--- src/rtl/cpu_pkg.sv ---
// Shared CPU definitions: datapath widths, write-back select encodings and
// the write-back data mux used by the pipeline stages.
package cpu_pkg;
    localparam int DATA_W = 8;
    localparam int RA_W   = 2;
    localparam int NREG   = 4;
    localparam int CNT_W  = 16;

    // wb_wb_sel encoding
    localparam logic WB_SEL_LINK  = 1'b0;
    localparam logic WB_SEL_DATA  = 1'b1;
    // wb_data_sel encoding
    localparam logic DATA_SEL_ALU = 1'b0;
    localparam logic DATA_SEL_DM  = 1'b1;

    typedef logic [DATA_W-1:0] data_t;
    typedef logic [RA_W-1:0]   ra_t;
    typedef logic [CNT_W-1:0]  cnt_t;

    // Selects the value committed to the register file.
    function automatic data_t wb_mux(input logic  wb_sel,
                                     input logic  data_sel,
                                     input data_t dm,
                                     input data_t alu,
                                     input data_t lnk);
        if (wb_sel == WB_SEL_LINK) begin
            return lnk;
        end
        return (data_sel == DATA_SEL_DM) ? dm : alu;
    endfunction
endpackage

--- src/rtl/pipeline_wb_if.sv ---
// Write-back stage bus: MEM/WB register fields in, register-file read
// ports, forwarding path and retire count out.
interface pipeline_wb_if;
    import cpu_pkg::*;

    data_t DM;
    data_t ALU_ea;
    data_t link_val;
    ra_t   ra;
    logic  wb_wb_sel;
    logic  wb_data_sel;
    logic  wb_reg_en;
    logic  wb_valid;
    ra_t   rs1;
    ra_t   rs2;
    data_t rd1;
    data_t rd2;
    data_t fwd_data;
    ra_t   fwd_ra;
    logic  fwd_en;
    cnt_t  retired;

    modport master (
        output DM, ALU_ea, link_val, ra, wb_wb_sel, wb_data_sel,
               wb_reg_en, wb_valid, rs1, rs2,
        input  rd1, rd2, fwd_data, fwd_ra, fwd_en, retired
    );

    modport slave (
        input  DM, ALU_ea, link_val, ra, wb_wb_sel, wb_data_sel,
               wb_reg_en, wb_valid, rs1, rs2,
        output rd1, rd2, fwd_data, fwd_ra, fwd_en, retired
    );
endinterface

--- src/rtl/reg_file_4x8.sv ---
// Four-entry, 8-bit register file with two combinational read ports and a
// write-through bypass so a reader sees the value being written this cycle.
module reg_file_4x8
    import cpu_pkg::*;
(
    input  logic  clk,
    input  logic  i_rst_n,
    input  logic  i_we,
    input  ra_t   i_wa,
    input  data_t i_wd,
    input  ra_t   i_rs1,
    input  ra_t   i_rs2,
    output data_t o_rd1,
    output data_t o_rd2
);
    data_t r_regs [NREG];

    // Register array: cleared by reset, written on the edge when enabled.
    always_ff @(posedge clk or negedge i_rst_n) begin
        if (!i_rst_n) begin
            for (int i = 0; i < NREG; i++) begin
                r_regs[i] <= '0;
            end
        end else if (i_we) begin
            r_regs[i_wa] <= i_wd;
        end
    end

    // Read ports with bypass; forced to zero while reset is held so a
    // pending write cannot leak through.
    always_comb begin
        o_rd1 = r_regs[i_rs1];
        o_rd2 = r_regs[i_rs2];
        if (i_we && (i_rs1 == i_wa)) o_rd1 = i_wd;
        if (i_we && (i_rs2 == i_wa)) o_rd2 = i_wd;
        if (!i_rst_n) begin
            o_rd1 = '0;
            o_rd2 = '0;
        end
    end
endmodule

--- src/rtl/pipeline_wb.sv ---
// Write-back stage: selects the commit value, drives the register file,
// keeps a registered copy of the last commit for EX forwarding, and counts
// retired instructions (bubbles excluded, non-writing instructions included).
module pipeline_wb
    import cpu_pkg::*;
(
    input logic         clk,
    input logic         rst,
    pipeline_wb_if.slave bus
);
    data_t w_wdata;
    logic  w_we;
    data_t r_fwd_data;
    ra_t   r_fwd_ra;
    logic  r_fwd_en;
    cnt_t  r_retired;

    assign w_wdata = wb_mux(bus.wb_wb_sel, bus.wb_data_sel,
                            bus.DM, bus.ALU_ea, bus.link_val);
    assign w_we    = bus.wb_reg_en & bus.wb_valid;

    reg_file_4x8 u_rf (
        .clk     (clk),
        .i_rst_n (rst),
        .i_we    (w_we),
        .i_wa    (bus.ra),
        .i_wd    (w_wdata),
        .i_rs1   (bus.rs1),
        .i_rs2   (bus.rs2),
        .o_rd1   (bus.rd1),
        .o_rd2   (bus.rd2)
    );

    // Forwarding register: valid flag tracks every cycle, payload holds
    // the most recent committed write.
    always_ff @(posedge clk or negedge rst) begin
        if (!rst) begin
            r_fwd_en   <= 1'b0;
            r_fwd_data <= '0;
            r_fwd_ra   <= '0;
        end else begin
            r_fwd_en <= w_we;
            if (w_we) begin
                r_fwd_data <= w_wdata;
                r_fwd_ra   <= bus.ra;
            end
        end
    end

    // Retire counter; wraps naturally at full scale.
    always_ff @(posedge clk or negedge rst) begin
        if (!rst) begin
            r_retired <= '0;
        end else if (bus.wb_valid) begin
            r_retired <= r_retired + cnt_t'(1);
        end
    end

    assign bus.fwd_data = r_fwd_data;
    assign bus.fwd_ra   = r_fwd_ra;
    assign bus.fwd_en   = r_fwd_en;
    assign bus.retired  = r_retired;
endmodule
--- src/flat_wrapper.sv ---
// flat-port wrapper written by rule: the top's interface ports become plain ports
module pipeline_wb_flat import cpu_pkg::*;
  (clk, rst, bus_DM, bus_ALU_ea, bus_link_val, bus_ra, bus_wb_wb_sel, bus_wb_data_sel, bus_wb_reg_en, bus_wb_valid, bus_rs1, bus_rs2, bus_rd1, bus_rd2, bus_fwd_data, bus_fwd_ra, bus_fwd_en, bus_retired);
  pipeline_wb_if bus_i ();
  input logic clk;
  input logic rst;
  input wire logic [$bits(bus_i.DM)-1:0] bus_DM;
  input wire logic [$bits(bus_i.ALU_ea)-1:0] bus_ALU_ea;
  input wire logic [$bits(bus_i.link_val)-1:0] bus_link_val;
  input wire logic [$bits(bus_i.ra)-1:0] bus_ra;
  input wire logic [$bits(bus_i.wb_wb_sel)-1:0] bus_wb_wb_sel;
  input wire logic [$bits(bus_i.wb_data_sel)-1:0] bus_wb_data_sel;
  input wire logic [$bits(bus_i.wb_reg_en)-1:0] bus_wb_reg_en;
  input wire logic [$bits(bus_i.wb_valid)-1:0] bus_wb_valid;
  input wire logic [$bits(bus_i.rs1)-1:0] bus_rs1;
  input wire logic [$bits(bus_i.rs2)-1:0] bus_rs2;
  output wire logic [$bits(bus_i.rd1)-1:0] bus_rd1;
  output wire logic [$bits(bus_i.rd2)-1:0] bus_rd2;
  output wire logic [$bits(bus_i.fwd_data)-1:0] bus_fwd_data;
  output wire logic [$bits(bus_i.fwd_ra)-1:0] bus_fwd_ra;
  output wire logic [$bits(bus_i.fwd_en)-1:0] bus_fwd_en;
  output wire logic [$bits(bus_i.retired)-1:0] bus_retired;
  assign bus_i.DM = bus_DM;
  assign bus_i.ALU_ea = bus_ALU_ea;
  assign bus_i.link_val = bus_link_val;
  assign bus_i.ra = bus_ra;
  assign bus_i.wb_wb_sel = bus_wb_wb_sel;
  assign bus_i.wb_data_sel = bus_wb_data_sel;
  assign bus_i.wb_reg_en = bus_wb_reg_en;
  assign bus_i.wb_valid = bus_wb_valid;
  assign bus_i.rs1 = bus_rs1;
  assign bus_i.rs2 = bus_rs2;
  assign bus_rd1 = bus_i.rd1;
  assign bus_rd2 = bus_i.rd2;
  assign bus_fwd_data = bus_i.fwd_data;
  assign bus_fwd_ra = bus_i.fwd_ra;
  assign bus_fwd_en = bus_i.fwd_en;
  assign bus_retired = bus_i.retired;
  pipeline_wb u_core (.clk(clk), .rst(rst), .bus(bus_i));
endmodule
--- config.mk ---
export PLATFORM = asap7
export DESIGN_NAME = pipeline_wb_flat
export DESIGN_NICKNAME = d
export VERILOG_FILES = /design/src/rtl/cpu_pkg.sv /design/src/rtl/pipeline_wb_if.sv /design/src/rtl/reg_file_4x8.sv /design/src/rtl/pipeline_wb.sv /design/src/flat_wrapper.sv
export SDC_FILE = /design/constraint.sdc
export NUM_CORES = 1
export LEC_CHECK = 0
export BUFFER_PORTS_ARGS = -buffer_cell BUFx2_ASAP7_75t_R
export CORE_MARGIN = 0.75
export CORE_UTILIZATION = 35
export CORNER = TC
export DETAILED_ROUTE_END_ITERATION = 10
export PLACE_DENSITY = 0.65
export SKIP_CTS_REPAIR_TIMING = 1
export SYNTH_ARGS = -nofsm -noshare
export SYNTH_HDL_FRONTEND = slang
export SYNTH_SLANG_ARGS = --single-unit
--- constraint.sdc ---
# times in ps, capacitances in fF
create_clock -name clk -period 230 [get_ports clk]
set_input_delay 23 -clock clk [delete_from_list [all_inputs] [get_ports clk]]
set_output_delay 23 -clock clk [all_outputs]
set_load 0.5 [all_outputs]
==> results.md, run 1 <==
- H-Tree Depth: 3
- Multi-input logic area: 26.8 um^2
- Setup WS post-layout: -59.9 ps
- Die W: 13.8 um
- Static Leak: 48.8 nW
- Clk slew on worst S/H paths: 21 ps
- Count leader, synth: NAND2x1
- Mean Syn Cell Area: 0.134 um^2
- Max_slew headroom: 0.745
- Crit Path Max Fanout: 3
- Final slew viol count: 0
- Syn Inst Count: 398
- HPWL after DPL: 922 um
- Die area: 191 um^2
- Final hold viol count: 0
- Number of diodes: 0
- Min cycle time layout: 290 ps
- Area grow syn2layout: 31.4%
- Synth Register Bits: 59
- Die Span Y: 13.8 um
- DRC: 0
- GP Congestion: 0.570
- Worst-margin pin slew: 81.7 ps
- Initial DRC count: 106
- Yosys top cell by area: DFFASRHQNx1
- # IOs: 79
- Max clock buf depth: 2
- First-pass GRT wire length: 1.93 mm
- CTS tree: done
- P per Cell Area: 16,500 nW/um^2
- MaxCap Viol Count: 0
- M2 usage: 0.185
- Share of post-route cells with drive strength above 1: 0.445
- 1st-pass router iterations: 3
- Outcome: finished, violations left
- Ys Warns: 1
- Tot Pwr: 0.00115 W
- FF/Latch Area: 22.4 um^2
- Clock Latency Late Sink: 62 ps
- CTS sink cnt: 59
- Final Instance Count excl. Fillers: 674
- CP Data Required Time: 207 ps
- Setup repair after global routing missed its margin: yes
- Startpoint Class: flip-flop
- Fraction of post-synthesis cell area in the top cell type by area: 0.421
- Ys async rst share: 1.00
- Largest net degree at the start of global routing: 33
- Routed vias: 4,277
- M3 usage: 0.152
- WL final: 1.23 mm
- Final setup fails: 25
- Critical path class: flip-flop to output port
- Post-synth top cells: NAND2x1 (67), DFFASRHQNx1 (59), INVx1 (57)
- Vias per std cell: 6.35
- Rows: 45
- Routed wire length per instance: 1.82 um
- Core area: 150 um^2
- Netlist cell types: 24
- Gr ovfl total: 0
- Placed Cells: 639
- Failing checks: setup timing
- I/O Buffers: 78
- CP Capture Type: output port
- Largest cells by area after synthesis: DFFASRHQNx1 (42%), OA211x2 (12%), NAND2x1 (11%), OA21x2 (6.3%), INVx1 (4.7%)
- Achievable Freq: 3450 MHz
- M4 usage: 0.0226
- Grt peak-use layer: M2
- Worst Skew: 3.95 ps
- Final period util: 1.26
- Main synth FF type: DFFASRHQNx1
- Final nets: 615
- Sequential share of the synthesized area: 0.421
- Num CTS Buffers: 9
- Vias in the first global route: 3,930
- Post-route antenna net violation count: 0
- Mapped Area: 53.2 um^2
- VDD IR max: 0.00341 V
- Pre-CTS WS: -35.1 ps
- Arr. time, crit path: 267 ps
- Initial Utilization: 0.356
- Root buffer cell: BUFx4
- Fillers: 765
- Min-delay worst type: input pin to flip-flop
- Overall routing resource usage: 0.0789
## area by class of cell
class | instances | area share
multi-input combinational | 260 | 0.383
clock buffer | 14 | 0.0254
clock inverter | 2 | 0.00229
timing repair buffer | 133 | 0.159
tie | 59 | 0.0369
sequential | 59 | 0.320
tap | 90 | 0.0375
inverter | 57 | 0.0357
## metal layers
layer  wire (um)  vias up
M1             -     1633
M2           476     2338
M3           605      256
M4           106       50
M5            40        0
M6             0        0
M7             0        -
## metrics by stage
| stage | cell area (um^2) | hold slack, ps | utilization | setup TNS [ps] |
|---|---|---|---|---|
| final | 69.9 | 1.83 | 0.467 | -1105 |
| after global routing | 69.9 | 0.0908 | 0.467 | -1297 |
| after CTS | 68.0 | -22.1 | 0.455 | -1190 |
| after detailed placement | 66.1 | 46.1 | 0.442 | -420 |
| after global placement | 66.1 | 45.3 | 0.442 | -378 |
| after floorplan | 55.8 | 1.84 | - | -238 |
## cells by family (layout without fill, tap and decap cells)
logic type,Yosys count,after routing,synth area share
flip-flops,59,59,0.421
AO/OA/AOI/OAI,109,109,0.220
other,1,59,0.000822
buffers and inverters,78,206,0.0770
XOR/XNOR,17,17,0.0524
AND/OR/NAND/NOR,134,134,0.230
## state kept, by name (all words and copies together) (netlist names)
name,flops
u_core.u_rf.r_regs,32
u_core.bus.retired,16
u_core.bus.fwd_data,8
u_core.bus.fwd_ra,2
u_core.bus.fwd_en,1
## power breakdown
part / leakage [nW] / switching [W] / total (W) / internal (W)
registers: 10.9 / 0.0000594 / 0.000433 / 0.000374
logic: 35.4 / 0.000186 / 0.000456 / 0.000270
clock network: 2.48 / 0.000115 / 0.000262 / 0.000147
## path summary, 6_finish.rpt
| check | from | to | slack (ps) | depth (start not counted) |
|---|---|---|---|---|
| max | u_core.u_rf.r_regs[15] | bus_rd2[7] | -60 | 5 |
| min | bus_wb_reg_en | u_core.bus.fwd_ra[1] | 2 | 3 |
| max reg2reg | u_core.bus.retired[6] | u_core.bus.retired[15] | -29 | 4 |
| min reg2reg | u_core.bus.retired[15] | u_core.bus.retired[15] | 65 | 2 |
| max in group asynchronous | rst | u_core.bus.retired[12] | 165 | 3 |
| min in group asynchronous | rst | u_core.u_rf.r_regs[9] | 18 | 3 |
## worst max-delay path, stage by stage (launching register included)
cell and delay, ps:
DFFASRHQNx1 71, NAND2x1 13, OA211x2 36, OR3x1 30
OA211x2 36, BUFx3 19
## layout by cell type, fill, tap and decap left out, types with 4 or more instances in the layout
cell type,instances
BUFx2,67
XNOR2x1,4
BUFx6f,8
OA211x2,56
XNOR2x2,9
BUFx4,9
XOR2x2,4
DFFASRHQNx1,59
TIEHIx1,59
NOR2x1,25
AO21x1,19
OA21x2,33
NAND2x1,67
INVx1,57
OR3x1,22
BUFx3,59
Note: power is estimated with default switching activity, not from simulation.
==> inputs of run 2 (changes only) <==
--- a/config.mk
+++ b/config.mk
@@ -5,12 +5,12 @@
 export SDC_FILE = /design/constraint.sdc
 export NUM_CORES = 1
 export LEC_CHECK = 0
-export BUFFER_PORTS_ARGS = -buffer_cell BUFx2_ASAP7_75t_R
+export BUFFER_PORTS_ARGS = -buffer_cell BUFx3_ASAP7_75t_R
 export CORE_MARGIN = 0.75
-export CORE_UTILIZATION = 35
+export CORE_UTILIZATION = 40
 export CORNER = TC
 export DETAILED_ROUTE_END_ITERATION = 10
-export PLACE_DENSITY = 0.65
+export PLACE_DENSITY = 0.71
 export SKIP_CTS_REPAIR_TIMING = 1
 export SYNTH_ARGS = -nofsm -noshare
 export SYNTH_HDL_FRONTEND = slang
==> run 2 against run 1 <==
Largest power group unchanged. Via count increased by 0.89%. Worst setup slack got worse by 0.50 ps. Global-route usage is 0.92 points higher. The run still ends with setup timing unresolved. Final area rose by 0.88%. First-iteration DRC count is 6.6% higher. Critical path type unchanged. Largest cell class unchanged. Sequential share of layout area is 0.28 points lower. Flip-flop and latch count stayed put. Total power grew 1.3%.
==> results.md, run 2 (synthesis gave the netlist of run 1 again) <==
- Area grow syn2layout: 32.6%
- Overall routing resource usage: 0.0881 (+0.00923)
- Worst-path cell chain: NAND2x1 -> OA211x2 -> OR3x1 -> OA211x2 -> BUFx3
- Fin Hold WS: 4.06 ps (+2.23 ps)
- Static Leak: 50.7 nW (+3.9%)
- Core area: 130 um^2 (-13%)
- Min cycle time layout: 290 ps (+0.503 ps)
- Final setup fails: 25 (unchanged)
- Critical Path Most Common Cell: OA211x2
- Largest net degree at the start of global routing: 35 (+6.1%)
- WL final: 1.21 mm (-1.7%)
- Final core occ: 0.541 (+0.0733)
- Worst-margin pin slew: 92.3 ps (+10.6 ps)
- Die Span Y: 13.0 um (-5.8%)
- Area of placed instances: 66.5 um^2 (+0.53%)
- Routed vias: 4,315 (+0.89%)
- CP peak stage delay: 73 ps (+2 ps)
- Achievable Freq: 3440 MHz (-0.17%)
- Vias per std cell: 6.47 (+1.9%)
- Root buffer cell: BUFx4
- Switch share: 0.322 (+0.00806)
- VDD IR max: 0.00381 V (+12%)
- Tot Pwr: 0.00117 W (+1.3%)
- H-Tree Depth: 3 (unchanged)
- Routed wire length per instance: 1.81 um (-0.68%)
- Clock Latency Late Sink: 62 ps (about the same)
- Worst path buffer plus inverter count: 1 (unchanged)
- Share of post-route cells with drive strength above 1: 0.448 (+0.00248)
- DRC: 0 (unchanged)
- Final instance area: 70.5 um^2 (+0.88%)
- Die area: 170 um^2 (-11%)
- Outcome: finished, violations left
- Vias in the first global route: 3,929 (-0.025%)
- Grt peak-use layer: M2
- M2 usage: 0.204 (+0.0187)
- Reg-to-reg setup timing slack: -27 ps (+2 ps)
- Most frequent cells in the layout: BUFx3 (119), NAND2x1 (67), DFFASRHQNx1 (59), TIEHIx1 (59)
- I/O Buffers: 78 (unchanged)
- Rows: 42 (-6.7%)
- MaxCap Viol Count: 0 (unchanged)
- Crit Path Max Fanout: 3 (unchanged)
- Failing checks: setup timing
- Switching Power: 0.000375 W (+3.9%)
- R2R Path End: u_core.bus.retired[15]
- Num CTS Buffers: 9 (unchanged)
- P per Cell Area: 16,500 nW/um^2 (+0.45%)
- 1st-pass router iterations: 4 (+1)
- Setup repair after global routing missed its margin: yes
- Number of diodes: 0 (unchanged)
- Min-delay worst type: input pin to asynchronous set/reset pin
- Most flops, register: u_core.u_rf.r_regs
- Critical path depth: 5 (unchanged)
- CP Launch Point: u_core.u_rf.r_regs[4]
- CTS sink cnt: 59 (unchanged)
- First-pass GRT wire length: 1.88 mm (-2.7%)
- CP Capture Type: output port
- Crit path max-delay family: flip-flops
- CP Data Required Time: 207 ps (about the same)
- Crit path to: bus_rd1[4]
- Reg power frac: 0.368 (-0.008)
- Setup TNS: -1090 ps (+14.3 ps)
- Worst Skew: 4.25 ps (+0.305 ps)
- Setup WS post-layout: -60.4 ps (-0.503 ps)
- Number of flip-flops in the largest register: 32 (unchanged)
- Clk slew on worst S/H paths: 23 ps (+3 ps)
- Final slew viol count: 0 (unchanged)
- Die W: 13.0 um (-5.8%)
- CTS tree: done
- # IOs: 79 (unchanged)
- GP Congestion: 0.590 (+3.4%)
- Worst reg-to-reg path cell count: 4 (unchanged)
- Startpoint Class: flip-flop
- M3 usage: 0.175 (+0.0228)
- Initial DRC count: 113 (+6.6%)
- Final period util: 1.26 (+0.00219)
- Max stage delay cell, worst path: DFFASRHQNx1
- Final nets: 614 (-0.16%)
- Critical path class: flip-flop to output port
- M4 usage: 0.0183 (-0.00428)
- Logic gate share of total power: 0.423 (+0.027)
- Power share of the clock group: 0.208 (-0.020)
- Max_slew headroom: 0.711 (-0.0331)
- Internal: 0.000791 W (+0.14%)
- Initial Utilization: 0.408 (+0.0522)
- Post-route antenna net violation count: 0 (unchanged)
- Gr ovfl total: 0 (unchanged)
- HPWL after DPL: 893 um (-3.1%)
- Max clock buf depth: 2 (unchanged)
- Commonest non-fill, non-tap cell in the layout: BUFx3
- Final hold viol count: 0 (unchanged)
- Arr. time, crit path: 267 ps (about the same)
- R2R Path Start: u_core.bus.retired[7]
run 2: changes by cell type in the layout (fill, tap and decap cells not counted), sizes merged:
cell,change
BUF,-3
INV,+2
run 2: worst min-delay path, cell delays in order:
cell and delay (ps):
BUFx2 14, BUFx3 26, BUFx3 35
run 2: power groups by stage:
stage          Clock, W  Sequential [W]  Combinational, W
2_1_floorplan         0        0.000442          0.000287
3_3_place_gp          0        0.000441          0.000438
3_5_place_dp          0        0.000443          0.000443
4_1_cts        0.000244        0.000435          0.000445
5_1_grt        0.000255        0.000435          0.000517
6_report       0.000243        0.000430          0.000494
run 2: layout make-up:
type | instances | area, um^2
clock buffer | 12 | 1.40
clock inverter | 4 | 0.379
fill | 690 | 59.9
inverter | 57 | 2.51
multi-input combinational | 260 | 26.9
sequential | 59 | 22.4
tap | 84 | 2.45
tie | 59 | 2.58
timing repair buffer | 132 | 11.9
run 2: how the worst min path moves through the flow:
stage	from	endpoint	slack, ps	cells after the start
6_report	rst	u_core.bus.retired[1]	4	3
5_1_grt	bus_wb_reg_en	u_core.bus.fwd_ra[0]	3	3
4_1_cts	rst	u_core.u_rf.r_regs[17]	-32	1
3_5_place_dp	rst	u_core.u_rf.r_regs[3]	38	1
3_3_place_gp	rst	u_core.u_rf.r_regs[11]	37	1
2_1_floorplan	rst	u_core.bus.fwd_data[0]	2	0
run 2: metrics by stage:
| stage | instances | worst slack, ps |
|---|---|---|
| final | 667 | -60.4 |
| after global routing | 667 | -67.7 |
| after CTS | 642 | -61.2 |
| after detailed placement | 626 | -36.9 |
| after global placement | 626 | -33.4 |
| after floorplan | 456 | -40.9 |
run 2: layer usage:
layer	share of wire	wire [um]
M2	0.37	449
M3	0.50	599
M4	0.090	109
M5	0.041	49
M6	0	0
M7	0	0
==> inputs of run 3 (changes only) <==
--- a/config.mk
+++ b/config.mk
@@ -10,7 +10,7 @@
 export CORE_UTILIZATION = 40
 export CORNER = TC
 export DETAILED_ROUTE_END_ITERATION = 10
-export PLACE_DENSITY = 0.71
+export PLACE_DENSITY = 0.63
 export SKIP_CTS_REPAIR_TIMING = 1
 export SYNTH_ARGS = -nofsm -noshare
 export SYNTH_HDL_FRONTEND = slang
==> run 3 against run 2 <==
The run still ends with setup timing unresolved. Combinational power down 1%. Routed wire length decreased by 3.1%. Total power is 0.88% lower. Clock power about the same. Die area stayed put. Count of clock-buffer cells in the layout rose by 1. First-iteration DRC count up 28%. Final area fell by 0.25%. Worst setup slack lost 1.1 ps. Flip-flop and latch count unchanged. Non-clock buffer count up 1. Global-route usage hardly changed. Critical endpoint is now bus_rd2[5]. Largest power group unchanged.
==> results.md, run 3 (synthesis gave the netlist of run 1 again) <==
- Final instance area: 70.3 um^2 (-0.25%)
- Final setup fails: 25 (unchanged)
- Vias in the first global route: 3,847 (-2.1%)
- Commonest non-fill, non-tap cell in the layout: BUFx3
- Final nets: 615 (+0.16%)
- MaxCap Viol Count: 0 (unchanged)
- Vias per std cell: 6.30 (-2.6%)
- Logic gate share of total power: 0.421 (-0.002)
- Root buffer cell: BUFx4
- CP Data Required Time: 207 ps (about the same)
- Achievable Freq: 3430 MHz (-0.36%)
- First-pass GRT wire length: 1.86 mm (-0.91%)
- GP Congestion: 0.540 (-8.4%)
- Clk slew on worst S/H paths: 21 ps (-3 ps)
- I/O Buffers: 78 (unchanged)
- Share of post-route cells with drive strength above 1: 0.445 (-0.00248)
- Setup repair after global routing missed its margin: yes
- Critical path class: flip-flop to output port
- Reg-to-reg setup timing slack: -31 ps (-4 ps)
- Worst reg-to-reg path cell count: 4 (unchanged)
- Power share of the clock group: 0.208 (about the same)
- Routed wire length per instance: 1.75 um (-3.2%)
- Number of diodes: 0 (unchanged)
- Number of flip-flops in the largest register: 32 (unchanged)
- R2R Path Start: u_core.bus.retired[7]
- Overall routing resource usage: 0.0881 (about the same)
- Static Leak: 50.4 nW (-0.73%)
- R2R Path End: u_core.bus.retired[15]
- Startpoint Class: flip-flop
- Max_slew headroom: 0.675 (-0.0363)
- CTS sink cnt: 59 (unchanged)
- DRC: 0 (unchanged)
- Worst-margin pin slew: 104 ps (+11.6 ps)
- Gr ovfl total: 0 (unchanged)
- Outcome: finished, violations left
- Min cycle time layout: 291 ps (+1.05 ps)
- Final hold viol count: 0 (unchanged)
- 1st-pass router iterations: 5 (+1)
- Setup WS post-layout: -61.5 ps (-1.05 ps)
- Crit Path Max Fanout: 3 (unchanged)
- Min-delay worst type: input pin to asynchronous set/reset pin
- Die W: 13.0 um (unchanged)
- Core area: 130 um^2 (unchanged)
- CTS tree: done
- Most flops, register: u_core.u_rf.r_regs
- P per Cell Area: 16,400 nW/um^2 (-0.63%)
- Post-route antenna net violation count: 0 (unchanged)
- Worst Skew: 2.99 ps (-1.26 ps)
- Initial Utilization: 0.408 (unchanged)
- WL final: 1.17 mm (-3.1%)
- Switching Power: 0.000364 W (-2.9%)
- Reg power frac: 0.372 (+0.004)
- CP Capture Type: output port
- Internal: 0.000792 W (about the same)
- Initial DRC count: 145 (+28%)
- Fillers: 728 (+5.5%)
- Most frequent cells in the layout: BUFx3 (123), NAND2x1 (67), DFFASRHQNx1 (59), TIEHIx1 (59), INVx1 (57)
- Final period util: 1.27 (+0.00458)
- Die Span Y: 13.0 um (unchanged)
- Placed Cells: 633 (+1.1%)
- Final Instance Count excl. Fillers: 668 (+0.15%)
- Area grow syn2layout: 32.2%
- Final core occ: 0.539 (-0.00134)
- HPWL after DPL: 910 um (+1.9%)
- VDD IR max: 0.00419 V (+10%)
- Final slew viol count: 0 (unchanged)
- Max clock buf depth: 2 (unchanged)
- Routed vias: 4,209 (-2.5%)
- Clock Latency Late Sink: 61 ps (about the same)
- Area of placed instances: 67.0 um^2 (+0.75%)
- Arr. time, crit path: 268 ps (about the same)
- Failing checks: setup timing
- Num CTS Buffers: 9 (unchanged)
- Largest net degree at the start of global routing: 34 (-2.9%)
- H-Tree Depth: 3 (unchanged)
- Die area: 170 um^2 (unchanged)
- Switch share: 0.315 (-0.00651)
- # IOs: 79 (unchanged)
- Fin Hold WS: 2.27 ps (-1.79 ps)
- Rows: 42 (unchanged)
run 3: changes by cell type in the layout (fill, tap and decap cells not counted), sizes merged:
cell and change:
BUF +2, INV -1
run 3: area by class of cell:
cell class	instances	area, um^2	area share
Clock buffer	13	1.52	0.0216
Multi-Input combinational cell	260	26.8	0.380
Tie cell	59	2.58	0.0367
Inverter	57	2.49	0.0354
Clock inverter	3	0.248	0.00352
Tap cell	84	2.45	0.0348
Sequential cell	59	22.4	0.318
Timing Repair Buffer	133	11.9	0.170
run 3: stage by stage:
step	setup TNS, ps	setup WS (ps)	total power [W]
after global placement	-267	-31.5	0.000884
after detailed placement	-285	-35.0	0.000889
after floorplan	-238	-40.9	0.000730
final	-1126	-61.5	0.00116
after global routing	-1298	-68.3	0.00120
after CTS	-1188	-61.9	0.00113
run 3: power groups by stage:
| stage | Clock [W] | Combinational [W] | Sequential (W) |
|---|---|---|---|
| 2_1_floorplan | 0 | 0.000287 | 0.000442 |
| 3_3_place_gp | 0 | 0.000443 | 0.000441 |
| 3_5_place_dp | 0 | 0.000446 | 0.000443 |
| 4_1_cts | 0.000241 | 0.000448 | 0.000436 |
| 5_1_grt | 0.000252 | 0.000512 | 0.000434 |
| 6_report | 0.000240 | 0.000487 | 0.000430 |
run 3: critical path, stage by stage, from the launching register on:
cell and delay [ps]:
DFFASRHQNx1 73, NAND2x1 12, OA211x2 38, OR3x1 28, OA211x2 37, BUFx3 18
run 3: per-layer routing:
| layer | vias up | wire length, um | global-route usage |
|---|---|---|---|
| M4 | 52 | 125 | 0.0253 |
| M3 | 251 | 541 | 0.160 |
| M7 | - | 0 | 0 |
| M2 | 2275 | 459 | 0.213 |
| M6 | 0 | 0 | 0 |
| M1 | 1631 | - | - |
| M5 | 0 | 44 | 0.0370 |
run 3: worst max-delay path by stage:
stage | cells past startpoint | from | endpoint
floorplan | 5 | u_core.bus.retired[4] | u_core.bus.retired[12]
global placement | 4 | u_core.bus.retired[7] | u_core.bus.retired[12]
detailed placement | 4 | u_core.bus.retired[7] | u_core.bus.retired[12]
CTS | 5 | u_core.u_rf.r_regs[3] | bus_rd2[3]
global route | 5 | u_core.u_rf.r_regs[6] | bus_rd1[6]
finish | 5 | u_core.u_rf.r_regs[5] | bus_rd2[5]
